This run uses the IHP SG13G2 PDK with a modified .lib file. The gates' delay, capacitance and power values were changed, so the results differ from those of the original IHP SG13G2. The other PDK files (.lef, .gds, wire RC) are unchanged.

**src/rtl/pipe_stage_reg_if.sv**
```systemverilog
// Valid/ready beat channel carrying an opaque control field and data field.
// The master drives the beat; the slave returns ready.
interface pipe_stage_reg_if #(
  parameter int CTRL_W = 5,
  parameter int DATA_W = 101
);
  logic              valid;
  logic              ready;
  logic [CTRL_W-1:0] ctrl;
  logic [DATA_W-1:0] data;

  modport master (
    output valid,
    output ctrl,
    output data,
    input  ready
  );

  modport slave (
    input  valid,
    input  ctrl,
    input  data,
    output ready
  );
endinterface

```
**src/rtl/pipe_stage_reg.sv**
```systemverilog
// Elastic pipeline stage register: main entry M plus one-entry skid entry S,
// so upstream ready comes straight from a flop. Flush squashes both entries
// into a bubble. A saturating counter tracks cycles the head beat is stalled.
module pipe_stage_reg #(
  parameter int CTRL_W = 5,
  parameter int DATA_W = 101,
  parameter int CNT_W  = 16
) (
  input  logic                 clk,
  input  logic                 rst,
  pipe_stage_reg_if.slave      up,
  pipe_stage_reg_if.master     dn,
  input  logic                 flush,
  input  logic                 cnt_clr,
  output logic [CNT_W-1:0]     stall_cnt
);

  logic              m_v_q,    m_v_d;
  logic [CTRL_W-1:0] m_ctrl_q, m_ctrl_d;
  logic [DATA_W-1:0] m_data_q, m_data_d;
  logic              s_v_q,    s_v_d;
  logic [CTRL_W-1:0] s_ctrl_q, s_ctrl_d;
  logic [DATA_W-1:0] s_data_q, s_data_d;
  logic [CNT_W-1:0]  cnt_q,    cnt_d;

  logic in_fire;
  logic out_fire;

  // Increment that sticks at all-ones instead of wrapping.
  function automatic logic [CNT_W-1:0] sat_inc(input logic [CNT_W-1:0] v);
    if (v == {CNT_W{1'b1}}) begin
      return v;
    end
    return v + {{(CNT_W-1){1'b0}}, 1'b1};
  endfunction

  assign in_fire  = up.valid & ~s_v_q;
  assign out_fire = m_v_q & dn.ready;

  // Ready depends only on the skid flop, never on downstream ready.
  assign up.ready = ~s_v_q;
  assign dn.valid = m_v_q;
  // Masking ctrl keeps a bubble from ever presenting a write enable.
  assign dn.ctrl  = m_v_q ? m_ctrl_q : '0;
  assign dn.data  = m_data_q;
  assign stall_cnt = cnt_q;

  // Next-state for M and S: flush, then M-free refill, then skid capture.
  always_comb begin
    m_v_d    = m_v_q;
    m_ctrl_d = m_ctrl_q;
    m_data_d = m_data_q;
    s_v_d    = s_v_q;
    s_ctrl_d = s_ctrl_q;
    s_data_d = s_data_q;
    if (flush) begin
      m_v_d    = 1'b0;
      m_ctrl_d = '0;
      m_data_d = '0;
      s_v_d    = 1'b0;
      s_ctrl_d = '0;
      s_data_d = '0;
    end else if (!m_v_q || out_fire) begin
      if (s_v_q) begin
        // in_ready is low here, so no new beat can collide with the drain.
        m_v_d    = 1'b1;
        m_ctrl_d = s_ctrl_q;
        m_data_d = s_data_q;
        s_v_d    = 1'b0;
      end else if (in_fire) begin
        m_v_d    = 1'b1;
        m_ctrl_d = up.ctrl;
        m_data_d = up.data;
      end else begin
        m_v_d    = 1'b0;
        m_ctrl_d = '0;
      end
    end else if (in_fire) begin
      s_v_d    = 1'b1;
      s_ctrl_d = up.ctrl;
      s_data_d = up.data;
    end
  end

  // Back-pressure counter: clear wins over increment; flush has no effect.
  always_comb begin
    cnt_d = cnt_q;
    if (cnt_clr) begin
      cnt_d = '0;
    end else if (m_v_q && !dn.ready) begin
      cnt_d = sat_inc(cnt_q);
    end
  end

  // State registers with asynchronous reset to an empty stage.
  always_ff @(posedge clk or posedge rst) begin
    if (rst) begin
      m_v_q    <= 1'b0;
      m_ctrl_q <= '0;
      m_data_q <= '0;
      s_v_q    <= 1'b0;
      s_ctrl_q <= '0;
      s_data_q <= '0;
      cnt_q    <= '0;
    end else begin
      m_v_q    <= m_v_d;
      m_ctrl_q <= m_ctrl_d;
      m_data_q <= m_data_d;
      s_v_q    <= s_v_d;
      s_ctrl_q <= s_ctrl_d;
      s_data_q <= s_data_d;
      cnt_q    <= cnt_d;
    end
  end

endmodule

```
**src/flat_wrapper.sv**
```systemverilog
// flat-port wrapper written by rule: the top's interface ports become plain ports
module pipe_stage_reg_flat 
#(
  parameter int CTRL_W = 5,
  parameter int DATA_W = 101,
  parameter int CNT_W  = 16
)
  (clk, rst, flush, cnt_clr, stall_cnt, up_valid, up_ctrl, up_data, up_ready, dn_valid, dn_ctrl, dn_data, dn_ready);
  pipe_stage_reg_if #(.CTRL_W(CTRL_W), .DATA_W(DATA_W)) up_i ();
  pipe_stage_reg_if #(.CTRL_W(CTRL_W), .DATA_W(DATA_W)) dn_i ();
  input  logic clk;
  input  logic rst;
  input  logic flush;
  input  logic cnt_clr;
  output logic [CNT_W-1:0] stall_cnt;
  input wire logic [$bits(up_i.valid)-1:0] up_valid;
  input wire logic [$bits(up_i.ctrl)-1:0] up_ctrl;
  input wire logic [$bits(up_i.data)-1:0] up_data;
  output wire logic [$bits(up_i.ready)-1:0] up_ready;
  output wire logic [$bits(dn_i.valid)-1:0] dn_valid;
  output wire logic [$bits(dn_i.ctrl)-1:0] dn_ctrl;
  output wire logic [$bits(dn_i.data)-1:0] dn_data;
  input wire logic [$bits(dn_i.ready)-1:0] dn_ready;
  assign up_i.valid = up_valid;
  assign up_i.ctrl = up_ctrl;
  assign up_i.data = up_data;
  assign up_ready = up_i.ready;
  assign dn_valid = dn_i.valid;
  assign dn_ctrl = dn_i.ctrl;
  assign dn_data = dn_i.data;
  assign dn_i.ready = dn_ready;
  pipe_stage_reg #(.CTRL_W(CTRL_W), .DATA_W(DATA_W), .CNT_W(CNT_W)) u_core (.clk(clk), .rst(rst), .up(up_i), .dn(dn_i), .flush(flush), .cnt_clr(cnt_clr), .stall_cnt(stall_cnt));
endmodule
```
**config.mk**
```make
export PLATFORM = ihp-sg13g2
export DESIGN_NAME = pipe_stage_reg_flat
export DESIGN_NICKNAME = d
export VERILOG_FILES = /design/src/rtl/pipe_stage_reg_if.sv /design/src/rtl/pipe_stage_reg.sv /design/src/flat_wrapper.sv
export SDC_FILE = /design/constraint.sdc
export NUM_CORES = 1
export LEC_CHECK = 0
export ABC_AREA = 1
export BUFFER_PORTS_ARGS = -buffer_cell sg13g2_buf_2
export CORE_AREA = 20 20 248 251
export DETAILED_ROUTE_END_ITERATION = 6
export DIE_AREA = 0 0 268 271
export LIB_FILES = /design/modified/sg13g2_stdcell_typ_1p20V_25C.lib
export SLEW_MARGIN = 20
export SYNTH_ARGS = -nofsm -noshare
export SYNTH_HDL_FRONTEND = slang
export SYNTH_SLANG_ARGS = --single-unit
export TNS_END_PERCENT = 5
```
**constraint.sdc**
```tcl
create_clock -name clk -period 6.64 [get_ports clk]
set_input_delay 1.328 -clock clk [delete_from_list [all_inputs] [get_ports clk]]
set_output_delay 1.328 -clock clk [all_outputs]
set_load 0.05 [all_outputs]
```
**ihp-sg13g2_excerpts/config.mk**
```make
# Excerpt of ihp-sg13g2/config.mk
# A value set with ?= is a default, which the design's own settings replace.
export DONT_USE_CELLS += \
sg13g2_lgcp_1 \
sg13g2_sighold \
sg13g2_slgcp_1 \
sg13g2_dfrbp_2
export MIN_ROUTING_LAYER    ?= Metal2
export MAX_ROUTING_LAYER    ?= Metal5
```
**ihp-sg13g2_excerpts/tech.lef**
```lef
# Excerpt of ihp-sg13g2/lef/sg13g2_tech.lef
LAYER Metal2
  TYPE ROUTING ;
  DIRECTION VERTICAL ;
  PITCH 0.48 ;
  WIDTH 0.20 ;
END Metal2
LAYER Metal3
  TYPE ROUTING ;
  DIRECTION HORIZONTAL ;
  PITCH 0.42 ;
  WIDTH 0.20 ;
END Metal3
LAYER Metal4
  TYPE ROUTING ;
  DIRECTION VERTICAL ;
  PITCH 0.48 ;
  WIDTH 0.20 ;
END Metal4
LAYER Metal5
  TYPE ROUTING ;
  DIRECTION HORIZONTAL ;
  PITCH 0.42 ;
  WIDTH 0.20 ;
END Metal5
# Excerpt of ihp-sg13g2/lef/sg13g2_stdcell.lef
SITE CoreSite
  CLASS CORE ;
  SIZE 0.48 BY 3.78 ;
END CoreSite
```
**ihp-sg13g2_excerpts/setRC.tcl**
```tcl
# Excerpt of ihp-sg13g2/setRC.tcl
# Resistance in kohm and capacitance in pF, per um of wire. Final timing uses extracted values instead.
set_layer_rc -layer Metal2 -resistance 2.53519E-03 -capacitance 1.69121E-04
set_layer_rc -layer Metal3 -resistance 1.54329E-03 -capacitance 1.82832E-04
set_layer_rc -layer Metal4 -resistance 6.31424E-04 -capacitance 1.66454E-04
set_layer_rc -layer Metal5 -resistance 6.84051E-04 -capacitance 8.57431E-05
set_wire_rc -signal -resistance 2.07259E-03 -capacitance 1.73072E-04
set_wire_rc -clock -resistance 2.48603E-03 -capacitance 1.44812E-04
```
**ihp-sg13g2_excerpts/modified/cells.lib**
```liberty
/* Modified .lib (not the original IHP SG13G2 values) */
/* An excerpt, not the whole library; the values are the modified ones that the flow read. Cells:
   for some kinds of gate, the type with the most total area after synthesis (run 1). It also covers
   part of the worst setup path after synthesis (run 1). Delay tables are given for some arcs of
   that path, cut to the rows and columns near its slews and loads. The other tables are samples,
   cut to their first index points. Everything else is left out. */
/* /design/modified/sg13g2_stdcell_typ_1p20V_25C.lib (modified) */
library (sg13g2_stdcell_typ_1p20V_25C) {
  delay_model : table_lookup;
  capacitive_load_unit (1,pf);
  leakage_power_unit : "1pW";
  time_unit : "1ns";
  voltage_unit : "1V";
  nom_voltage : 1.2;
  power_lut_template (POWER_7x7ds1) {
    variable_1 : input_transition_time;
    variable_2 : total_output_net_capacitance;
  }
  lu_table_template (TIMING_DELAY_7x7ds1) {
    variable_1 : input_net_transition;
    variable_2 : total_output_net_capacitance;
  }
  power_lut_template (passive_POWER_7x1ds1) {
    variable_1 : input_transition_time;
  }
  cell (sg13g2_a21oi_1) {
    area : 9.072;
    cell_leakage_power : 100.74;
    pin (Y) {
      direction : "output";
      function : "!((A1*A2)+B1)";
      timing () {
        related_pin : "A1";
        timing_sense : negative_unate;
        timing_type : combinational;
        cell_rise (TIMING_DELAY_7x7ds1) {
          index_1 ("0.0186, 0.0966");
          index_2 ("0.001, 0.0234");
          values ( \
            "0.0501939, 0.191212", \
            "0.0777331, 0.225943" \
          );
        }
      }
    }
    pin (A1) {
      direction : "input";
      capacitance : 0.00298378;
    }
    pin (A2) {
      direction : "input";
      capacitance : 0.003019;
    }
    pin (B1) {
      direction : "input";
      capacitance : 0.00284951;
    }
  }
  cell (sg13g2_and3_1) {
    area : 12.7008;
    cell_leakage_power : 102.663;
    pin (X) {
      direction : "output";
      function : "(A*B*C)";
      timing () {
        related_pin : "A";
        timing_sense : positive_unate;
        timing_type : combinational;
        cell_rise (TIMING_DELAY_7x7ds1) {
          index_1 ("0.0186, 0.0966, 0.174");
          index_2 ("0.001, 0.0234, 0.039");
          values ( \
            "0.0890014, 0.163853, 0.207376", \
            "0.120483, 0.19584, 0.239648", \
            "0.143401, 0.220277, 0.264107" \
          );
        }
      }
    }
    pin (A) {
      direction : "input";
      capacitance : 0.00220608;
    }
    pin (B) {
      direction : "input";
      capacitance : 0.00218754;
    }
    pin (C) {
      direction : "input";
      capacitance : 0.00219456;
    }
  }
  cell (sg13g2_buf_1) {
    area : 7.2576;
    cell_leakage_power : 101.492;
    pin (X) {
      direction : "output";
      function : "A";
      timing () {
        related_pin : "A";
        timing_sense : positive_unate;
        timing_type : combinational;
        cell_rise (TIMING_DELAY_7x7ds1) {
          index_1 ("0.0186, 0.0966");
          index_2 ("0.001, 0.0234, 0.039");
          values ( \
            "0.0685872, 0.159135, 0.21927", \
            "0.114505, 0.205935, 0.266167" \
          );
        }
      }
    }
    pin (A) {
      direction : "input";
      capacitance : 0.00219549;
    }
  }
  cell (sg13g2_buf_2) {
    area : 9.072;
    pin (X) {
      direction : "output";
      function : "A";
      timing () {
        related_pin : "A";
        timing_sense : positive_unate;
        timing_type : combinational;
        cell_rise (TIMING_DELAY_7x7ds1) {
          index_1 ("0.0186, 0.0966, 0.174");
          index_2 ("0.001, 0.0468");
          values ( \
            "0.0773743, 0.174159", \
            "0.129042, 0.227318", \
            "0.162472, 0.262792" \
          );
        }
      }
    }
    pin (A) {
      direction : "input";
      capacitance : 0.00254068;
    }
  }
  cell (sg13g2_dfrbpq_1) {
    area : 48.9888;
    cell_leakage_power : 403.308;
    pin (Q) {
      direction : "output";
      function : "IQ";
      timing () {
        related_pin : "CLK";
        timing_sense : non_unate;
        timing_type : rising_edge;
        cell_rise (TIMING_DELAY_7x7ds1) {
          index_1 ("0.0186, 0.0966");
          index_2 ("0.001, 0.0234");
          values ( \
            "0.187574, 0.265867", \
            "0.23266, 0.311642" \
          );
        }
      }
    }
    pin (CLK) {
      direction : "input";
      capacitance : 0.00268659;
      internal_power () {
        rise_power (passive_POWER_7x1ds1) {
          index_1 ("0.0186, 0.0966, 0.174");
          values ( \
            "0.0149132, 0.0143917, 0.0144273" \
          );
        }
      }
    }
    pin (D) {
      direction : "input";
      capacitance : 0.00137703;
    }
    pin (RESET_B) {
      direction : "input";
      capacitance : 0.00493406;
    }
    ff (IQ,IQN) {
      clear : "RESET_B'";
      clocked_on : "CLK";
      next_state : "D";
    }
  }
  cell (sg13g2_inv_1) {
    area : 5.4432;
    cell_leakage_power : 52.9227;
    pin (Y) {
      direction : "output";
      function : "!(A)";
      timing () {
        related_pin : "A";
        timing_sense : negative_unate;
        timing_type : combinational;
        cell_rise (TIMING_DELAY_7x7ds1) {
          index_1 ("0.0186, 0.0966");
          index_2 ("0.001, 0.0234");
          values ( \
            "0.0207703, 0.0857459", \
            "0.0402317, 0.128653" \
          );
        }
      }
    }
    pin (A) {
      direction : "input";
      capacitance : 0.00283878;
    }
  }
  cell (sg13g2_mux2_1) {
    area : 18.144;
    cell_leakage_power : 172.437;
    pin (X) {
      direction : "output";
      function : "(!S*A0)+(S*A1)";
      timing () {
        related_pin : "A0";
        timing_sense : positive_unate;
        timing_type : combinational;
        cell_rise (TIMING_DELAY_7x7ds1) {
          index_1 ("0.0186, 0.0966");
          index_2 ("0.001, 0.0234, 0.039");
          values ( \
            "0.0676534, 0.128128, 0.16614", \
            "0.0980647, 0.158824, 0.196918" \
          );
        }
      }
    }
    pin (A0) {
      direction : "input";
      capacitance : 0.00230786;
    }
    pin (A1) {
      direction : "input";
      capacitance : 0.00239423;
    }
    pin (S) {
      direction : "input";
      capacitance : 0.00419176;
    }
  }
  cell (sg13g2_nand2_1) {
    area : 7.2576;
    pin (Y) {
      direction : "output";
      function : "!(A*B)";
      timing () {
        related_pin : "B";
        timing_sense : negative_unate;
        timing_type : combinational;
        cell_fall (TIMING_DELAY_7x7ds1) {
          index_1 ("0.0966, 0.174");
          index_2 ("0.001, 0.0234");
          values ( \
            "0.0590975, 0.163409", \
            "0.0732315, 0.194395" \
          );
        }
      }
    }
    pin (A) {
      direction : "input";
      capacitance : 0.00202015;
    }
    pin (B) {
      direction : "input";
      capacitance : 0.00208468;
    }
  }
  cell (sg13g2_nand3_1) {
    area : 9.072;
    cell_leakage_power : 73.2352;
    pin (Y) {
      direction : "output";
      function : "!(A*B*C)";
      internal_power () {
        related_pin : "C";
        rise_power (POWER_7x7ds1) {
          index_1 ("0.0186, 0.0966, 0.174");
          index_2 ("0.001, 0.0234");
          values ( \
            "0.00260777, 0.00262099", \
            "0.00237236, 0.00250268", \
            "0.00243877, 0.00244014" \
          );
        }
      }
    }
    pin (A) {
      direction : "input";
      capacitance : 0.00201584;
    }
    pin (B) {
      direction : "input";
      capacitance : 0.00210664;
    }
    pin (C) {
      direction : "input";
      capacitance : 0.00208542;
    }
  }
  cell (sg13g2_nor2_1) {
    area : 7.2576;
    cell_leakage_power : 81.265;
    pin (Y) {
      direction : "output";
      function : "!(A+B)";
    }
    pin (A) {
      direction : "input";
      capacitance : 0.00304068;
    }
    pin (B) {
      direction : "input";
      capacitance : 0.00291906;
    }
  }
  cell (sg13g2_nor2b_1) {
    area : 9.072;
    pin (Y) {
      direction : "output";
      function : "!(A+!B_N)";
      timing () {
        related_pin : "B_N";
        timing_sense : positive_unate;
        timing_type : combinational;
        cell_rise (TIMING_DELAY_7x7ds1) {
          index_1 ("0.0186, 0.0966");
          index_2 ("0.001, 0.0234");
          values ( \
            "0.0776418, 0.219455", \
            "0.113863, 0.255944" \
          );
        }
      }
    }
    pin (A) {
      direction : "input";
      capacitance : 0.00292348;
    }
    pin (B_N) {
      direction : "input";
      capacitance : 0.00226593;
    }
  }
  cell (sg13g2_o21ai_1) {
    area : 9.072;
    cell_leakage_power : 81.0496;
    pin (Y) {
      direction : "output";
      function : "!((A1+A2)*B1)";
      timing () {
        related_pin : "A2";
        timing_sense : negative_unate;
        timing_type : combinational;
        cell_fall (TIMING_DELAY_7x7ds1) {
          index_1 ("0.174, 0.3294, 0.6408");
          index_2 ("0.001, 0.0234");
          values ( \
            "0.103122, 0.270783", \
            "0.123713, 0.334566", \
            "0.14509, 0.43077" \
          );
        }
      }
      internal_power () {
        related_pin : "B1";
        rise_power (POWER_7x7ds1) {
          index_1 ("0.0186, 0.0966, 0.174");
          index_2 ("0.001, 0.0234");
          values ( \
            "0.00229577, 0.00299195", \
            "0.00208786, 0.002672", \
            "0.00228886, 0.0024759" \
          );
        }
      }
    }
    pin (A1) {
      direction : "input";
      capacitance : 0.00300068;
    }
    pin (A2) {
      direction : "input";
      capacitance : 0.00297313;
    }
    pin (B1) {
      direction : "input";
      capacitance : 0.00285657;
    }
  }
  cell (sg13g2_or2_1) {
    area : 9.072;
    cell_leakage_power : 106.852;
    pin (X) {
      direction : "output";
      function : "(A+B)";
      timing () {
        related_pin : "A";
        timing_sense : positive_unate;
        timing_type : combinational;
        cell_rise (TIMING_DELAY_7x7ds1) {
          index_1 ("0.0186, 0.0966, 0.174");
          index_2 ("0.001, 0.0234, 0.039");
          values ( \
            "0.0586214, 0.127235, 0.172405", \
            "0.0972716, 0.166429, 0.211655", \
            "0.122197, 0.192259, 0.237441" \
          );
        }
      }
    }
    pin (A) {
      direction : "input";
      capacitance : 0.00187625;
    }
    pin (B) {
      direction : "input";
      capacitance : 0.00174581;
    }
  }
}
```
# results with the modified .lib
# Use of the excerpt's cells after synthesis (run 1)

Instances and area:

| cell type       | number | area of all instances (µm²) |
|---|---|---|
| dfrbpq_1        | 230    | 11267.4 |
| nand3_1         | 226    | 2050.3 |
| o21ai_1         | 219    | 1986.8 |
| inv_1           | 330    | 1796.3 |
| nand2_1         | 135    | 979.8 |
| a21oi_1         | 105    | 952.6 |
| buf_1           | 97     | 704.0 |
| mux2_1          | 5      | 90.7 |
| nor2_1          | 12     | 87.1 |
| nor2b_1         | 4      | 36.3 |
| buf_2           | 2      | 18.1 |
| and3_1          | 1      | 12.7 |
| or2_1           | 1      | 9.1 |
| other types (9) | 39     | 462.7 |
| total           | 1406   | 20453.7 |

# Worst setup path after synthesis (run 1), arc by arc

OpenSTA, ideal clock, no wires.

Path kind: input -> register
Input arrival: 1.3280 ns

Arcs:

| cell type | timing arc | edge in and out | input slew (ns) | load capacitance (pF) | cell delay (ns) |
|---|---|---|---|---|---|
| nor2b_1   | B_N->Y     | rise->rise      | 0.0000          | 0.0124                | 0.1410 |
| nand2_1   | B->Y       | rise->fall      | 0.1360          | 0.0076                | 0.0996 |
| nand2_1   | A->Y       | fall->rise      | 0.0778          | 0.0022                | 0.0426 |
| buf_1     | A->X       | rise->rise      | 0.0317          | 0.0048                | 0.0917 |
| buf_2     | A->X       | rise->rise      | 0.0420          | 0.0226                | 0.1387 |
| buf_2     | A->X       | rise->rise      | 0.0795          | 0.0214                | 0.1614 |
| buf_1     | A->X       | rise->rise      | 0.0779          | 0.0314                | 0.2256 |
| o21ai_1   | A2->Y      | rise->fall      | 0.1878          | 0.0014                | 0.1079 |

Arrival time: 2.3365 ns
Required time: 6.4830 ns
Slack: 4.1465 ns

# results with the modified .lib
==> results of run 1 <==
[worst max-delay path, cell delays in order]
cell	delay, ns
buf_2	0.07
nor2b_1	0.09
o21ai_1	0.41
buf_1	0.29
buf_1	0.21
buf_1	0.23
buf_1	0.23
buf_1	0.24
buf_1	0.25
nand3_1	0.11
o21ai_1	0.08
[power breakdown]
part | switching [W] | internal, W | total [W]
registers | 0.0000284 | 0.00270 | 0.00273
clock network | 0.000403 | 0.000867 | 0.00127
logic | 0.000244 | 0.000127 | 0.000372
total | 0.000676 | 0.00370 | 0.00437
[area by class of cell]
| class | count | share of cell area, % |
|---|---|---|
| inverter | 331 | 7.29 |
| clock inverter | 1 | 0.0293 |
| clock buffer | 41 | 6.73 |
| timing repair buffer | 412 | 13.8 |
| sequential | 230 | 45.6 |
| multi-input combinational | 742 | 26.6 |
[routing by layer]
metal | routed length [µm] | track usage (%) | share of wire (%)
Metal4 | 939 | 0.0538 | 2.1
Metal3 | 19700 | 12.7 | 45
Metal2 | 23500 | 19.8 | 53
Metal5 | 4 | 0 | 0.0091
[kinds of logic (layout without fill, tap and decap cells)]
kind of cell / Yosys count / after routing / share of synthesized area (%)
AO/OA/AOI/OAI: 324 / 324 / 14.4
buffers and inverters: 434 / 785 / 12.8
flip-flops: 230 / 230 / 55.1
multiplexers: 5 / 5 / 0.444
AND/OR/NAND/NOR: 413 / 413 / 17.3
[flip-flops by register name, summed over array words and instances (netlist names)]
register / flops
u_core.dn.data: 101
u_core.s_data_q: 101
u_core.stall_cnt: 16
u_core.m_ctrl_q: 5
u_core.s_ctrl_q: 5
u_core.dn.valid: 1
u_core.s_v_q: 1
[synthesized netlist by cell type]
| cell type | instances | area share, % |
|---|---|---|
| nor3_2 | 1 | 0.080 |
| buf_2 | 2 | 0.089 |
| nand4_1 | 4 | 0.21 |
| o21ai_1 | 219 | 9.7 |
| or2_1 | 1 | 0.044 |
| inv_2 | 1 | 0.035 |
| and3_1 | 1 | 0.062 |
| nor2b_1 | 4 | 0.18 |
| mux2_1 | 5 | 0.44 |
| buf_4 | 1 | 0.071 |
| buf_1 | 97 | 3.4 |
| dfrbpq_1 | 230 | 55 |
| nor3_1 | 1 | 0.044 |
| nor2b_2 | 2 | 0.12 |
| nand2_1 | 135 | 4.8 |
| nand3_1 | 226 | 10 |
| nand2_2 | 22 | 1.2 |
| nor2_1 | 12 | 0.43 |
| nand2b_1 | 4 | 0.18 |
| buf_8 | 3 | 0.35 |
| inv_1 | 330 | 8.8 |
| a21oi_1 | 105 | 4.7 |
[through the flow]
| step | hold WS [ns] | instances |
|---|---|---|
| floorplan | 0.313 | 1406 |
| global placement | 0.332 | 1715 |
| detailed placement | 0.336 | 1715 |
| CTS | 0.347 | 1757 |
| global route | 0.361 | 1757 |
| finish | 0.345 | 1757 |
[path summary, 6_finish.rpt]
| kind | to | depth (start not counted) | start |
|---|---|---|---|
| setup / recovery | u_core.dn.data[14] | 11 | dn_ready |
| max in group asynchronous | u_core.s_data_q[77] | 6 | rst |
| hold / removal | u_core.m_ctrl_q[4] | 1 | u_core.m_ctrl_q[4] |
| min in group asynchronous | u_core.dn.data[65] | 3 | rst |
| setup reg to reg | u_core.dn.data[14] | 10 | u_core.dn.valid |
| hold reg to reg | u_core.m_ctrl_q[4] | 1 | u_core.m_ctrl_q[4] |
==> impl_results.md, run 1 <==
- Status: complete, no violations
- DP Area: 23100 µm²
- Global route overflow: 0
- Post-route design area: 24700 µm²
- Root Buffer: buf_8
- Most frequent cells in the layout: inv_1 (330), buf_2 (235), dfrbpq_1 (230)
- Clock Tree Buf Depth: 3
- Final WS setup: 3.36 ns
- Mapped Area: 20500 µm²
- Synth unique cells: 22
- Worst-path clk slew: 0.04 ns
- TritonCTS buffer count: 38
- 1st-pass router iterations: 4
- Post-route minimum period: 3.28 ns
- Max Freq: 0.305 GHz
- Clock Skews: 0.0107 ns
- # hold bufs at CTS: 0
- Fin crit share: 49.3%
- Max_cap viols: 0
- Pwr/cell area: 177 nW/µm²
- Core area: 51600 µm²
- Nets: 1867
- Synthesized Nets: 1518
- CP Capture Type: register
- Crit path max fanout: 8
- Share of cells above drive strength 1: 17.2%
- Via-per-instance ratio: 5.62
- Final GP Congestion: 0.536
- Tightest Hold Check Type: reg -> reg
- Die height: 271 µm
- Area occupied by registers: 11300 µm²
- PostCTS Resize Cnt: 0
- Area Growth Syn to Fin: 20.9%
- Final Hold Viols: 0
- CTS sink cnt: 230
- First-pass GRT wire length: 68900 µm
- Yosys warns: 1
- Crit path required time: 6.90 ns
- Crit path kind: in -> reg
- Io pins: 236
- RSZ-0062 raised after global routing: false
- Vias in the first global route: 10200
- Reg2reg setup slack: 4.01 ns
- Area of the multi-input gates: 6580 µm²
- Max-fanout violation count: 0
- Largest net degree at the start of global routing: 9
- Setup_tns: 0 ns
- Worst VDD drop: 3.79 mV
- Drt initial violations: 422
- Number of setup violations in the final report: 0
- Tightest Pin Transition: 0.441 ns
- Leak: 1110 nW
- DIE AREA: 72600 µm²
- Most common cell after layout, fill and taps aside: inv_1
- Num tapcells: 0
- Yosys reg bits: 230
- Die Wd: 268 µm
- Final-report max-slew violation count: 0
- Register area share after synthesis: 55.1%
- Post-route antenna net violation count: 0
- Final antenna diode count: 0
- Initial antenna violation count: 0
- CTS tree: built
- Final wirelength: 44100 µm
- FP Rows: 60
- Starting Density: 39.6%
- Worst skew pair latency: 0.43 ns
- FILL cells: 3159
- Via count: 9870
- Total GRT Usage: 7.94%
- Synth Area per Inst: 14.5 µm²
- Drc violations: 0
- Synth Instances: 1406
- Post-CTS Setup Bufs: 0
- Port Buffers: 235
- Max_slew headroom: 82.4%
- Final Core Density: 47.9%
- H-tree levels: 3
- CP Launch Type: input port
- Place WS: 2.90 ns
- Routed wire per std cell: 25.1 µm
- Pwr Total: 0.00437 W
- Dpl hpwl: 35000 µm
- Arr. time, crit path: 3.53 ns
No activity file was read; power rests on OpenSTA's default activity.
==> run 2: changes to the inputs <==
ABC_AREA = 0   (was 1)
CORE_AREA = 20 20 252 255   (was 20 20 248 251)
DIE_AREA = 0 0 272 275   (was 0 0 268 271)
clock period = 3.3 ns   (was 6.64 ns; I/O delays follow)
# results with the modified .lib
==> impl_results.md, run 2 <==
- Status: complete, no violations
- Die height: 275 µm (+1.5%)
- H-tree levels: 3 (unchanged)
- Number of setup violations in the final report: 0 (unchanged)
- Crit path max fanout: 8 (unchanged)
- CTS sink cnt: 230 (unchanged)
- Setup_tns: 0 ns (unchanged)
- Worst VDD drop: 4.07 mV (+7.4%)
- Tightest Hold Check Type: reg -> reg
- CP Launch Type: register
- Io pins: 236 (unchanged)
- Largest family of logic cells by synthesized area: simple AND/OR/NAND/NOR gates
- CP Capture Type: register
- PostCTS Resize Cnt: 0 (unchanged)
- Pwr Total: 0.00855 W (+96%)
- Register area share after synthesis: 53.1% (-1.9 points)
- Most common cell after layout, fill and taps aside: buf_2
- Top post-synthesis cells by count: dfrbpq_1 (230), nand2_1 (176), a21oi_1 (175)
- Dpl hpwl: 35800 µm (+2.1%)
- Simple-Gate Fraction of Synth Area: 20.4% (+3.1 points)
- Synth Area per Inst: 18.1 µm² (+24%)
- # hold bufs at CTS: 0 (unchanged)
- Starting Density: 39.7% (about the same)
- Final GP Congestion: 0.537 (+0.26%)
- Root Buffer: buf_8
- Max_cap viols: 0 (unchanged)
- Pwr/cell area: 349 nW/µm² (+97%)
- Synth Instances: 1172 (-17%)
- Num tapcells: 0 (unchanged)
- Max Freq: 0.473 GHz
- Final Hold Viols: 0 (unchanged)
- Synth unique cells: 34 (+55%)
- Die Wd: 272 µm (+1.5%)
- First-pass GRT wire length: 69900 µm (+1.4%)
- Yosys warns: 1 (unchanged)
- FP Rows: 61 (+1.7%)
- Final wirelength: 45400 µm (+2.9%)
- Post-route minimum period: 2.12 ns
- Mapped Area: 21200 µm² (+3.7%)
- Max-fanout violation count: 0 (unchanged)
- Worst skew pair latency: 0.42 ns (about the same)
- DP Area: 22900 µm² (-0.90%)
- DIE AREA: 74800 µm² (+3.0%)
- FILL cells: 3169 (+0.32%)
- Total GRT Usage: 7.83% (-0.11 points)
- Via-per-instance ratio: 6.01 (+7.1%)
- Core area: 53500 µm² (+3.6%)
- Drc violations: 0 (unchanged)
- Initial antenna violation count: 0 (unchanged)
- Post-CTS Setup Bufs: 0 (unchanged)
- Final-report max-slew violation count: 0 (unchanged)
- Arr. time, crit path: 2.38 ns (-1.15 ns)
- Synthesized Nets: 1284 (-15%)
- 1st-pass router iterations: 4 (unchanged)
- Via count: 9184 (-7.0%)
- Max_slew headroom: 86.4% (+4.0 points)
- Synth Flop Type: dfrbpq_1
- Most frequent cells in the layout: buf_2 (246), dfrbpq_1 (230), nand2_1 (176)
- Post-route antenna net violation count: 0 (unchanged)
- Crit path kind: reg -> reg
- Synth area leader: dfrbpq_1
- Largest net degree at the start of global routing: 9 (unchanged)
- Nets: 1637 (-12%)
- Xor and xnor fraction of the mapped netlist area: 0% (unchanged)
- Tightest Pin Transition: 0.340 ns (-0.100 ns)
- Crit path required time: 3.57 ns (-3.33 ns)
- TritonCTS buffer count: 38 (unchanged)
- Clock Tree Buf Depth: 3 (unchanged)
- Share of cells above drive strength 1: 25.1% (+7.9 points)
- Area Growth Syn to Fin: 15.7%
- Top-count cell post-synth: dfrbpq_1
- Clock Skews: 0.00907 ns (-0.00162 ns)
- Post-route design area: 24500 µm² (-0.84%)
- Worst-path clk slew: 0.04 ns (about the same)
- Drt initial violations: 324 (-23%)
- Post-synthesis mux area share: 0.257% (-0.19 points)
- Port Buffers: 235 (unchanged)
- Most area-consuming cells after synthesis: dfrbpq_1 (53%), a21oi_1 (7.5%), a21o_1 (6.1%)
- Leak: 1200 nW (+8.8%)
- Routed wire per std cell: 29.7 µm (+18%)
- CTS tree: built
- Vias in the first global route: 10100 (-0.49%)
- Fin crit share: 64.1%
- Final antenna diode count: 0 (unchanged)
- RSZ-0062 raised after global routing: false
- Global route overflow: 0 (unchanged)
- Yosys reg bits: 230 (unchanged)
- Top cell type's share of synthesized area: 53.1% (-1.9 points)
- Compound-Gate Fraction of Synth Area: 17.1% (+2.7 points)
==> run 2: worst paths after layout <==
kind | start | to | slack, ns | cells after the start
worst max-delay path | u_core.s_v_q | u_core.s_data_q[100] | 1.18 | 9
worst min-delay path | u_core.s_data_q[40] | u_core.s_data_q[40] | 0.34 | 2
worst max register to register | u_core.s_v_q | u_core.s_data_q[100] | 1.18 | 9
worst min register to register | u_core.s_data_q[40] | u_core.s_data_q[40] | 0.34 | 2
max in group asynchronous | rst | u_core.dn.data[93] | 1.67 | 5
min in group asynchronous | rst | u_core.s_data_q[61] | 0.77 | 3
==> run 2: area by class of cell <==
| cell class | instances | area [µm²] | share of cell area [%] |
|---|---|---|---|
| multi-input cells | 827 | 7990 | 32.6 |
| clock inverters | 1 | 7.26 | 0.0296 |
| clock buffers | 41 | 1660 | 6.78 |
| flip-flops and latches | 230 | 11300 | 45.9 |
| inverters | 7 | 39.9 | 0.163 |
| repair buffers | 421 | 3560 | 14.5 |
==> run 2: through the flow <==
stage                     hold WS, ns  instances  setup slack (ns)  utilization, %
final                           0.343       1527              1.18            45.9
after global routing            0.362       1527             0.955            45.9
after CTS                       0.345       1527              1.15            45.9
after detailed placement        0.332       1485             0.840            42.8
after global placement          0.325       1485             0.925            42.8
after floorplan                 0.316       1172             0.390               -
==> run 2: cells by family (layout without fill, tap and decap cells) <==
family	after synthesis	count (layout)
flip-flops	230	230
buffers and inverters	115	470
AO/OA/AOI/OAI	330	330
multiplexers	3	3
AND/OR/NAND/NOR	494	494
==> run 2: report_power, final <==
part	total [W]	switching [W]	internal, W
sequential	0.00534	0.0000430	0.00530
combinational	0.000630	0.000407	0.000222
clock	0.00258	0.000833	0.00174
total	0.00855	0.00128	0.00727
==> run 2: worst max-delay path, cell delays in order (launching register included) <==
cell and delay [ns]:
dfrbpq_1 0.23, buf_1 0.21, buf_1 0.31, nor2b_1 0.13
nand2_2 0.15, buf_1 0.21, buf_1 0.26, buf_1 0.27
nand2_1 0.10, a21oi_1 0.09
==> run 2: metal layers <==
metal   track usage [%]  vias up  routed length (µm)
Metal4                0        2                 433
Metal3             13.3       92               21200
Metal2             18.5     4209               23800
Metal5                0        -                   4
Metal1                -     4881                   -
==> run 3: changes to the inputs <==
ABC_AREA = 1   (was 0)
CORE_AREA = 20 20 248 251   (was 20 20 252 255)
DIE_AREA = 0 0 268 271   (was 0 0 272 275)
clock period = 2 ns   (was 3.3 ns; I/O delays follow)
# results with the modified .lib
==> impl_results.md, run 3 (synthesis results as in run 1) <==
- First-pass GRT wire length: 68900 µm (-1.4%)
- Final wirelength: 44800 µm (-1.3%)
- DIE AREA: 72600 µm² (-2.9%)
- Clock Tree Buf Depth: 3 (unchanged)
- Initial antenna violation count: 0 (unchanged)
- TritonCTS buffer count: 38 (unchanged)
- Port Buffers: 235 (unchanged)
- Max-fanout violation count: 0 (unchanged)
- Post-CTS Setup Bufs: 0 (unchanged)
- Cell Chain, Critical Path: nor2_1 -> o21ai_1 -> buf_8 -> buf_8 -> buf_1 -> buf_1 -> nand3_1 -> o21ai_1
- Metal4 wire length: 740 µm (+71%)
- Post-route antenna net violation count: 0 (unchanged)
- Most frequent cells in the layout: inv_1 (329), buf_2 (271), dfrbpq_1 (230)
- Pwr/cell area: 573 nW/µm² (+64%)
- Top sig layer: Metal4
- Worst setup startpoint: u_core.s_v_q
- Core area: 51600 µm² (-3.5%)
- Final GP Congestion: 0.537 (unchanged)
- Metal2 wire length: 24400 µm (+2.4%)
- Place WS: 0.0142 ns (-0.826 ns)
- Crit path required time: 2.25 ns (-1.32 ns)
- Max_slew headroom: 86.2% (-0.25 points)
- CTS sink cnt: 230 (unchanged)
- Status: complete, no violations
- Final Hold Viols: 0 (unchanged)
- Routed wire per std cell: 24.9 µm (-16%)
- Final Hold Slack: 0.205 ns (-0.138 ns)
- Worst VDD drop: 10.6 mV (+160%)
- Total GRT Usage: 7.95% (+0.12 points)
- RSZ-0062 raised after global routing: true
- Fin crit share: 91.6% (+27 points)
- Worst-path clk slew: 0.04 ns (about the same)
- Leak: 1110 nW (-7.9%)
- H-tree levels: 3 (unchanged)
- Most common cell after layout, fill and taps aside: inv_1
- Max Freq: 0.546 GHz (+15%)
- Metal3 WL: 19700 µm (-6.9%)
- Worst skew pair latency: 0.43 ns (about the same)
- Final WS setup: 0.168 ns (-1.02 ns)
- Root Buffer: buf_8
- Final antenna diode count: 0 (unchanged)
- CP Launch Type: register
- CTS tree: built
- Final-report max-slew violation count: 0 (unchanged)
- CP Capture Type: register
- Hold_sp: up_data[39]
- Nets: 1912 (+17%)
- Crit path max fanout: 8 (unchanged)
- Die height: 271 µm (-1.5%)
- Arr. time, crit path: 2.08 ns (-0.30 ns)
- Clock Skews: 0.0121 ns (+0.00302 ns)
- Number of setup violations in the final report: 0 (unchanged)
- Num tapcells: 0 (unchanged)
- Post-route minimum period: 1.83 ns (-0.284 ns)
- Area Growth Syn to Fin: 24.6%
- FP Rows: 60 (-1.6%)
- Via count: 10000 (+9.3%)
- 1st-pass router iterations: 5 (+1)
- Drt initial violations: 431 (+33%)
- Die Wd: 268 µm (-1.5%)
- Starting Density: 39.6% (about the same)
- Crit path kind: reg -> reg
- Global route overflow: 0 (unchanged)
- Vias in the first global route: 10300 (+1.9%)
- Worst r2r src: u_core.s_v_q
- CP max stage cell: dfrbpq_1
- Tightest Hold Check Type: in -> reg
- Largest net degree at the start of global routing: 9 (unchanged)
- Tightest Pin Transition: 0.347 ns (+0.00621 ns)
- Largest stage delay, worst path: 0.31 ns (about the same)
- Max_cap viols: 0 (unchanged)
- Via-per-instance ratio: 5.57 (-7.3%)
- Share of cells above drive strength 1: 20.3% (-4.8 points)
- Io pins: 236 (unchanged)
- Drc violations: 0 (unchanged)
- Dpl hpwl: 36000 µm (+0.56%)
-- run 3: cell types whose count changed in the layout (fill, tap and decap cells not counted), sizes merged, moves of 101 or more --
cell,delta
inv,+324
o21ai,+212
a21o,-101
nor3,-115
nand3,+221
a21oi,-112
and2,-108
-- run 3: report_power, final --
group	internal (W)	total [W]	switching [W]
clock	0.00288	0.00422	0.00134
combinational	0.000488	0.00132	0.000830
sequential	0.00897	0.00906	0.0000909
-- run 3: worst paths after layout --
path / to / slack [ns] / cells past startpoint
max reg2reg: u_core.dn.data[91] / 0.17 / 8
max: u_core.dn.data[91] / 0.17 / 8
min: u_core.s_data_q[39] / 0.20 / 3
max in group asynchronous: u_core.dn.data[75] / 0.87 / 6
min reg2reg: u_core.s_data_q[99] / 0.34 / 2
min in group asynchronous: u_core.dn.data[73] / 0.29 / 2
-- run 3: per-stage QoR --
step	total power, W	cells	instance area, µm²	setup TNS, ns	utilization [%]
finish	0.0146	1802	25500	0	49.4
detailed placement	0.0105	1760	23800	0	46.1
global placement	0.0105	1756	23800	0	46.1
floorplan	0.00995	1406	20500	0	-
CTS	0.0147	1802	25500	0	49.4
global route	0.0150	1802	25500	-0.00542	49.4
-- run 3: critical path: cells and delay by family (launching register included) --
kind / cells / cell delay, ns
and+or+nand+nor: 2 / 0.21
AOI/OAI and AO/OA: 2 / 0.35
DFF: 1 / 0.31
buffers and inverters: 4 / 0.80
-- run 3: metal layers --
metal / GRT usage [%] / vias to the layer above
Metal1: - / 5425
Metal2: 19.8 / 4488
Metal3: 12.7 / 129
Metal4: 0 / 0
Metal5: 0 / -
-- run 3: final cells by class --
type | count | area [µm²]
multi-input combinational | 742 | 6580
clock buffer | 41 | 1660
timing repair buffer | 457 | 4150
inverter | 331 | 1810
sequential | 230 | 11300
fill | 3019 | 26100
clock inverter | 1 | 7.26
-- run 3: timing repair --
action / CTS / global route
hold buffers: 0 / 0
gates resized for setup: 0 / 1
setup endpoints to repair: 0 / 5
